[config.mk]
export PLATFORM = asap7
export DESIGN_NAME = pll_mode_reconfig_flat
export DESIGN_NICKNAME = d
export VERILOG_FILES = /design/src/rtl/pll_reconfig_pkg.sv /design/src/rtl/pll_mode_reconfig_if.sv /design/src/rtl/pll_mode_reconfig_sync_stable.sv /design/src/rtl/pll_mode_reconfig.sv /design/src/flat_wrapper.sv
export SDC_FILE = /design/constraint.sdc
export NUM_CORES = 1
export LEC_CHECK = 0
export ABC_AREA = 1
export CAP_MARGIN = 10
export CORE_MARGIN = 0.75
export CORE_UTILIZATION = 40
export CORNER = TC
export CTS_BUF_LIST = BUFx2_ASAP7_75t_R BUFx4_ASAP7_75t_R BUFx8_ASAP7_75t_R
export DETAILED_ROUTE_END_ITERATION = 12
export DONT_BUFFER_PORTS = 1
export PLACE_DENSITY = 0.59
export SLEW_MARGIN = 20
export SYNTH_ARGS = -nofsm -noshare
export SYNTH_HDL_FRONTEND = slang
export SYNTH_HIERARCHICAL = 1
export SYNTH_MINIMUM_KEEP_SIZE = 0
export SYNTH_SLANG_ARGS = --single-unit
[constraint.sdc]
# times in ps, capacitances in fF
create_clock -name clk_sys -period 450 [get_ports clk_sys]
set_input_delay 67.5 -clock clk_sys [delete_from_list [all_inputs] [get_ports clk_sys]]
set_output_delay 67.5 -clock clk_sys [all_outputs]
set_load 3 [all_outputs]
[src/rtl/pll_reconfig_pkg.sv]
// rtl/pll_reconfig_pkg.sv - shared states and register map for the PLL mode reconfiguration sequencer
package pll_reconfig_pkg;

    typedef enum logic [2:0] {
        ST_IDLE,
        ST_WR_MODE,
        ST_WR_FRAC,
        ST_WR_START,
        ST_SETTLE,
        ST_WAIT_LOCK
    } state_t;

    localparam logic [5:0] REG_MODE  = 6'd0;
    localparam logic [5:0] REG_START = 6'd2;
    localparam logic [5:0] REG_FRAC  = 6'd7;

    // Mode register value selecting waitrequest mode in the reconfig IP
    localparam logic [31:0] PLL_MODE_WAITREQ = 32'd0;

endpackage

[src/rtl/pll_mode_reconfig_if.sv]
// rtl/pll_mode_reconfig_if.sv - Avalon-MM management write port of the PLL reconfig IP
interface pll_mode_reconfig_if;

    logic        mgmt_write;
    logic [5:0]  mgmt_address;
    logic [31:0] mgmt_writedata;
    logic        mgmt_waitrequest;

    modport master (
        output mgmt_write,
        output mgmt_address,
        output mgmt_writedata,
        input  mgmt_waitrequest
    );

    modport slave (
        input  mgmt_write,
        input  mgmt_address,
        input  mgmt_writedata,
        output mgmt_waitrequest
    );

endinterface

[src/rtl/pll_mode_reconfig_sync_stable.sv]
// rtl/pll_mode_reconfig_sync_stable.sv - multi-flop synchroniser with a hold-time stability qualifier
module sync_stable #(
    parameter int WIDTH  = 1,
    parameter int STAGES = 2,
    parameter int HOLD   = 1
) (
    input  logic             clk_sys,
    input  logic             reset,
    input  logic [WIDTH-1:0] d,
    output logic [WIDTH-1:0] value,
    output logic             load
);

    localparam int CW = $clog2(HOLD + 1);

    logic [STAGES-1:0][WIDTH-1:0] chain;
    logic [WIDTH-1:0]             held;
    logic [CW-1:0]                cnt;
    logic [WIDTH-1:0]             sync_out;

    assign sync_out = chain[STAGES-1];

    // cnt starts saturated so a quiet input after reset never produces a load
    always_ff @(posedge clk_sys or negedge reset) begin
        if (!reset) begin
            chain <= '0;
            held  <= '0;
            cnt   <= CW'(HOLD);
        end else begin
            chain <= {chain[STAGES-2:0], d};
            if (sync_out != held) begin
                held <= sync_out;
                cnt  <= '0;
            end else if (cnt != CW'(HOLD)) begin
                cnt <= cnt + 1'b1;
            end
        end
    end

    assign value = held;
    assign load  = (sync_out == held) && (cnt == CW'(HOLD - 1));

endmodule

[src/rtl/pll_mode_reconfig.sv]
// rtl/pll_mode_reconfig.sv - sequences PLL fractional-K reconfiguration on a qualified mode request
module pll_mode_reconfig
    import pll_reconfig_pkg::*;
#(
    parameter int NUM_MODES     = 4,
    parameter int MODE_W        = $clog2(NUM_MODES),
    parameter int INIT_MODE     = 0,
    parameter int SYNC_STAGES   = 2,
    parameter int STABLE_CYCLES = 4,
    parameter int SETTLE_CYCLES = 64,
    parameter int LOCK_TIMEOUT  = 1000000
) (
    input  logic                    clk_sys,
    input  logic                    reset,
    input  logic [MODE_W-1:0]       mode_req,
    input  logic [NUM_MODES*32-1:0] frac_table,
    input  logic                    pll_locked,
    pll_mode_reconfig_if.master     mgmt,
    output logic                    busy,
    output logic                    done,
    output logic                    lock_err,
    output logic [MODE_W-1:0]       active_mode
);

    localparam int CNT_LIM = (SETTLE_CYCLES > LOCK_TIMEOUT) ? SETTLE_CYCLES : LOCK_TIMEOUT;
    localparam int CNT_W   = $clog2(CNT_LIM + 1);
    localparam logic [MODE_W:0] NUM_MODES_W = (MODE_W + 1)'(NUM_MODES);

    state_t              state_q, state_n;
    logic                write_q, write_n;
    logic [5:0]          addr_q, addr_n;
    logic [31:0]         data_q, data_n;
    logic                busy_q, busy_n;
    logic                done_q, done_n;
    logic                err_q, err_n;
    logic [MODE_W-1:0]   active_q, active_n;
    logic [MODE_W-1:0]   target_q, target_n;
    logic [MODE_W-1:0]   pend_q, pend_n;
    logic                pend_v_q, pend_v_n;
    logic [CNT_W-1:0]    cnt_q, cnt_n;

    logic [MODE_W-1:0]   req_value;
    logic                req_load;
    logic                req_ok;
    logic                lock_value;
    logic                lock_load;
    logic                lock_q;

    logic [31:0]         frac_sel;
    logic [5:0]          wr_addr;
    logic [31:0]         wr_data;
    state_t              wr_next;

    sync_stable #(
        .WIDTH  (MODE_W),
        .STAGES (SYNC_STAGES),
        .HOLD   (STABLE_CYCLES)
    ) u_req_sync (
        .clk_sys (clk_sys),
        .reset   (reset),
        .d       (mode_req),
        .value   (req_value),
        .load    (req_load)
    );

    sync_stable #(
        .WIDTH  (1),
        .STAGES (2),
        .HOLD   (1)
    ) u_lock_sync (
        .clk_sys (clk_sys),
        .reset   (reset),
        .d       (pll_locked),
        .value   (lock_value),
        .load    (lock_load)
    );

    always_ff @(posedge clk_sys or negedge reset) begin
        if (!reset) begin
            lock_q <= 1'b0;
        end else if (lock_load) begin
            lock_q <= lock_value;
        end
    end

    // Qualification uses active_mode as it stands now, even mid-sequence
    assign req_ok = req_load && ({1'b0, req_value} < NUM_MODES_W) && (req_value != active_q);

    always_comb begin
        frac_sel = '0;
        for (int i = 0; i < NUM_MODES; i++) begin
            if (target_q == MODE_W'(i)) begin
                frac_sel = frac_table[32*i +: 32];
            end
        end
    end

    always_comb begin
        wr_addr = REG_MODE;
        wr_data = PLL_MODE_WAITREQ;
        wr_next = ST_WR_FRAC;
        case (state_q)
            ST_WR_FRAC: begin
                wr_addr = REG_FRAC;
                wr_data = frac_sel;
                wr_next = ST_WR_START;
            end
            ST_WR_START: begin
                wr_addr = REG_START;
                wr_data = 32'd0;
                wr_next = ST_SETTLE;
            end
            default: ;
        endcase
    end

    always_ff @(posedge clk_sys or negedge reset) begin
        if (!reset) begin
            state_q  <= ST_IDLE;
            write_q  <= 1'b0;
            addr_q   <= '0;
            data_q   <= '0;
            busy_q   <= 1'b0;
            done_q   <= 1'b0;
            err_q    <= 1'b0;
            active_q <= MODE_W'(INIT_MODE);
            target_q <= '0;
            pend_q   <= '0;
            pend_v_q <= 1'b0;
            cnt_q    <= '0;
        end else begin
            state_q  <= state_n;
            write_q  <= write_n;
            addr_q   <= addr_n;
            data_q   <= data_n;
            busy_q   <= busy_n;
            done_q   <= done_n;
            err_q    <= err_n;
            active_q <= active_n;
            target_q <= target_n;
            pend_q   <= pend_n;
            pend_v_q <= pend_v_n;
            cnt_q    <= cnt_n;
        end
    end

    always_comb begin
        state_n  = state_q;
        write_n  = write_q;
        addr_n   = addr_q;
        data_n   = data_q;
        busy_n   = busy_q;
        done_n   = 1'b0;
        err_n    = err_q;
        active_n = active_q;
        target_n = target_q;
        pend_n   = pend_q;
        pend_v_n = pend_v_q;
        cnt_n    = cnt_q;

        unique case (state_q)
            ST_IDLE: begin
                if (pend_v_q) begin
                    target_n = pend_q;
                    pend_v_n = 1'b0;
                    busy_n   = 1'b1;
                    state_n  = ST_WR_MODE;
                end
            end
            // Each write spends one idle cycle with the strobe low before asserting it
            ST_WR_MODE, ST_WR_FRAC, ST_WR_START: begin
                if (!write_q) begin
                    write_n = 1'b1;
                    addr_n  = wr_addr;
                    data_n  = wr_data;
                end else if (!mgmt.mgmt_waitrequest) begin
                    write_n = 1'b0;
                    state_n = wr_next;
                    if (state_q == ST_WR_START) begin
                        active_n = target_q;
                        cnt_n    = '0;
                    end
                end
            end
            ST_SETTLE: begin
                if (cnt_q == CNT_W'(SETTLE_CYCLES - 1)) begin
                    cnt_n   = '0;
                    state_n = ST_WAIT_LOCK;
                end else begin
                    cnt_n = cnt_q + 1'b1;
                end
            end
            ST_WAIT_LOCK: begin
                if (lock_q) begin
                    done_n  = 1'b1;
                    err_n   = 1'b0;
                    busy_n  = 1'b0;
                    state_n = ST_IDLE;
                end else if (cnt_q == CNT_W'(LOCK_TIMEOUT - 1)) begin
                    err_n   = 1'b1;
                    busy_n  = 1'b0;
                    state_n = ST_IDLE;
                end else begin
                    cnt_n = cnt_q + 1'b1;
                end
            end
            default: begin
                state_n = ST_IDLE;
            end
        endcase

        // A fresh qualified request wins over the pending clear in IDLE
        if (req_ok) begin
            pend_n   = req_value;
            pend_v_n = 1'b1;
        end
    end

    assign mgmt.mgmt_write     = write_q;
    assign mgmt.mgmt_address   = addr_q;
    assign mgmt.mgmt_writedata = data_q;
    assign busy                = busy_q;
    assign done                = done_q;
    assign lock_err            = err_q;
    assign active_mode         = active_q;

endmodule

[src/flat_wrapper.sv]
// flat-port wrapper written by rule: the top's interface ports become plain ports
module pll_mode_reconfig_flat import pll_reconfig_pkg::*;
#(
    parameter int NUM_MODES     = 4,
    parameter int MODE_W        = $clog2(NUM_MODES),
    parameter int INIT_MODE     = 0,
    parameter int SYNC_STAGES   = 2,
    parameter int STABLE_CYCLES = 4,
    parameter int SETTLE_CYCLES = 64,
    parameter int LOCK_TIMEOUT  = 1000000
)
  (clk_sys, reset, mode_req, frac_table, pll_locked, busy, done, lock_err, active_mode, mgmt_mgmt_write, mgmt_mgmt_address, mgmt_mgmt_writedata, mgmt_mgmt_waitrequest);
  pll_mode_reconfig_if mgmt_i ();
  input  logic clk_sys;
  input  logic reset;
  input  logic [MODE_W-1:0] mode_req;
  input  logic [NUM_MODES*32-1:0] frac_table;
  input  logic pll_locked;
  output logic busy;
  output logic done;
  output logic lock_err;
  output logic [MODE_W-1:0] active_mode;
  output wire logic [$bits(mgmt_i.mgmt_write)-1:0] mgmt_mgmt_write;
  output wire logic [$bits(mgmt_i.mgmt_address)-1:0] mgmt_mgmt_address;
  output wire logic [$bits(mgmt_i.mgmt_writedata)-1:0] mgmt_mgmt_writedata;
  input wire logic [$bits(mgmt_i.mgmt_waitrequest)-1:0] mgmt_mgmt_waitrequest;
  assign mgmt_mgmt_write = mgmt_i.mgmt_write;
  assign mgmt_mgmt_address = mgmt_i.mgmt_address;
  assign mgmt_mgmt_writedata = mgmt_i.mgmt_writedata;
  assign mgmt_i.mgmt_waitrequest = mgmt_mgmt_waitrequest;
  pll_mode_reconfig #(.NUM_MODES(NUM_MODES), .MODE_W(MODE_W), .INIT_MODE(INIT_MODE), .SYNC_STAGES(SYNC_STAGES), .STABLE_CYCLES(STABLE_CYCLES), .SETTLE_CYCLES(SETTLE_CYCLES), .LOCK_TIMEOUT(LOCK_TIMEOUT)) u_core (.clk_sys(clk_sys), .reset(reset), .mode_req(mode_req), .frac_table(frac_table), .pll_locked(pll_locked), .mgmt(mgmt_i), .busy(busy), .done(done), .lock_err(lock_err), .active_mode(active_mode));
endmodule
==> results.toml <==
[place]
hpwl_um = 1320
gp_congestion = 0.567
io_buffers = 0

[layout]
syn_to_final_growth_pct = 7.36
drive_gt1_frac = 0.136
layout_common_cells = "INVx1 (212), OR3x1 (89), DFFASRHQNx1 (82), TIEHIx1 (82), OAI21x1 (57)"
fin_util = 0.437
nets = 970
antenna_cells = 0
final_common_cell = "INVx1"

[grt]
grt_pass1_vias = 5781
grt_pass1_wl_um = 2850
grt.total_usage = 0.0832
grt_max_degree = 83
grt.overflow.total = 0

[power]
p_leak_nw = 64.6
finalPower_w = 0.000752
peakVddDrop_mv = 2.87
cellPowerDensity_nw_per_um2 = 7980

[yosys]
ys_warn_count = 35
synth.avg_cell_area_um2 = 0.114
synth_area_um2 = 87.7
ys.flop_type = "DFFASRHQNx1"
synth-seq-area-share = 0.354
synth_top_area_cell = "DFFASRHQNx1"
ys_ff_latch = 82
yosys.area.top_type_share = 0.354
synth.area.top_cells = "DFFASRHQNx1 (35%), INVx1 (11%), OR3x1 (8.9%), OAI21x1 (7.6%), OA21x2 (5.4%)"
ys_types = 31
synthCells = 771
async_reset_ff_frac = 1.00

[floorplan]
core_um2 = 216
die-area_um2 = 266
io_pins = 178
start_util = 0.407
dieHeight_um = 16.3
rows = 54
die_w_um = 16.3

[drt]
wl_m3_um = 813
viasPerCell = 6.63
dr_wl_m4_um = 199
route.layer.m2.wl_um = 732
route.final.wire_length_um = 1820
drt_iter0_drc = 157
post-route-drc-count = 0
dr.pass1.iters = 4
ant_nets = 0
vias = 6290
wl_per_cell_um = 1.92

[critical_path]
path_max_fanout = 15
cp-start-kind = "register"
cp-end-kind = "register"
cp_data_arrival_time_ps = 384
path_cells = "NOR2x2, NAND2x2, NOR2x2, INVx3, OAI21x1, AOI21x1, INVx5, OAI21x1"
cp_slowest_stage_delay_ps = 90
critical-path-slowest-cell = "DFFASRHQNx1"
path_class = "register to register"
worstPathRequired_ps = 497

[timing]
worst_pin_slew_ps = 182
slew_violations = 0
grt_setup_unrepaired = "false"
tns_ps = 0
hold_viol = 0
max_freq_mhz = 2970
finalSetupViolations = 0
fin_crit_ps = 337
final_min_period_over_clock_period = 0.749
fin_skew_ps = 5.11
maxSlewHeadroom = 0.430

[clock_tree]
cts_buffers = 9
insertion_delay_ps = 67
htree_levels = 3
cts_max_path_buffers = 2
cts-root-buf = "BUFx4"
clk_pin_slew_ps = 29
clock-sinks = 82
cts_tree = "done"

[worst_hold_path]
hold_class = "input port to async pin"

[outcome]
status = "completed"

[run]
cap_violations = 0
==> report_power, final <==
part | switching, W | internal [W]
logic | 0.000235 | 0.0000994
registers | 0.0000467 | 0.000238
clock network | 0.0000858 | 0.0000466
total | 0.000367 | 0.000384
==> path summary, 6_finish.rpt <==
path / from / to / slack, ps / cells after the start
max reg2reg: u_core/cnt_q[0]$_DFFE_PN0P_ / u_core/cnt_q[5]$_DFFE_PN0P_ / 113 / 8
min: reset / u_core/mgmt.mgmt_writedata[15]$_DFFE_PN0P_ / 3 / 1
max: u_core/cnt_q[0]$_DFFE_PN0P_ / u_core/cnt_q[5]$_DFFE_PN0P_ / 113 / 8
max in group asynchronous: reset / u_core/u_lock_sync/cnt$_DFF_PN1_ / 360 / 1
min in group clk_sys: mode_req[0] / u_core/u_req_sync/chain[0]$_DFF_PN0_ / 13 / 2
min reg2reg: u_core/u_req_sync/chain[0]$_DFF_PN0_ / u_core/u_req_sync/sync_out[0]$_DFF_PN0_ / 46 / 1
==> cell usage after synthesis, types with 2 or more instances <==
| cell | number |
|---|---|
| INVx1 | 212 |
| OR3x1 | 89 |
| DFFASRHQNx1 | 82 |
| OAI21x1 | 57 |
| OA21x2 | 46 |
| NAND2x1 | 43 |
| NOR2x1 | 42 |
| AO21x1 | 38 |
| BUFx2 | 35 |
| AND3x1 | 30 |
| OAI22x1 | 22 |
| AOI21x1 | 10 |
| INVx2 | 8 |
| NOR2x2 | 8 |
| NAND3x1 | 6 |
| NOR3x1 | 6 |
| BUFx3 | 5 |
| AND2x2 | 4 |
| XOR2x2 | 4 |
| BUFx6f | 3 |
| NAND2x2 | 3 |
| OR4x1 | 3 |
| TIEHIx1 | 3 |
| XNOR2x2 | 3 |
| INVx3 | 2 |
| XNOR2x1 | 2 |
==> flip-flops by register name, summed over array words and instances (netlist names), 2 cells and up <==
| signal | count |
|---|---|
| u_core/u_req_sync/sync_out | 2 |
| u_core/mgmt.mgmt_writedata | 32 |
| u_core/state_q | 3 |
| u_core/pend_q | 2 |
| u_core/u_req_sync/value | 2 |
| u_core/mgmt.mgmt_address | 2 |
| u_core/u_req_sync/cnt | 3 |
| u_core/u_req_sync/chain | 2 |
| u_core/target_q | 2 |
| u_core/cnt_q | 20 |
| u_core/active_mode | 2 |
==> stage by stage <==
stage          hold slack [ps]  instance area [um^2]  std cells  setup slack [ps]
2_1_floorplan             40.8                  91.3        852               168
3_3_place_gp              46.7                  91.5        924              91.8
3_5_place_dp              47.6                  91.8        926               115
4_1_cts                   10.5                  94.2        949               113
5_1_grt                   6.19                  94.2        949              96.6
6_report                  3.41                  94.2        949               113
==> routing by layer <==
metal	vias to the layer above	global-route usage	part of all wire
M6	0	0	0
M5	0	0.0295	0.041
M7	-	0	0
M3	377	0.150	0.45
M2	3386	0.201	0.40
M4	108	0.0321	0.11
M1	2419	-	-
==> cells by family after synthesis <==
| family | count (synthesis) | synth area share |
|---|---|---|
| buffers and inverters | 268 | 0.157 |
| XOR/XNOR | 9 | 0.0168 |
| AO/OA/AOI/OAI | 173 | 0.217 |
| AND/OR/NAND/NOR | 235 | 0.253 |
| flip-flops | 82 | 0.354 |
| other | 4 | 0.00199 |
==> layout make-up <==
type / instances / area, um^2
clock buffers: 10 / 0.991
repair buffers: 18 / 1.75
inverters: 223 / 9.99
flip-flops and latches: 82 / 31.1
fillers: 1194 / 122
well taps: 108 / 3.15
clock inverters: 6 / 0.831
multi-input cells: 417 / 42.7
tie cells: 85 / 3.72
==> repair_timing <==
| action | in CTS | in global routing |
|---|---|---|
| hold buffers | 7 | 0 |
| hold endpoints to repair | 85 | 0 |
| setup buffers | 0 | 0 |
==> critical path: cells and delay by family (launching register included) <==
family	cells	cell delay (ps)
and+or+nand+nor	3	104
AOI/OAI and AO/OA	3	70
DFF	1	90
buffers and inverters	2	47
No activity file was read; power rests on OpenSTA's default activity.
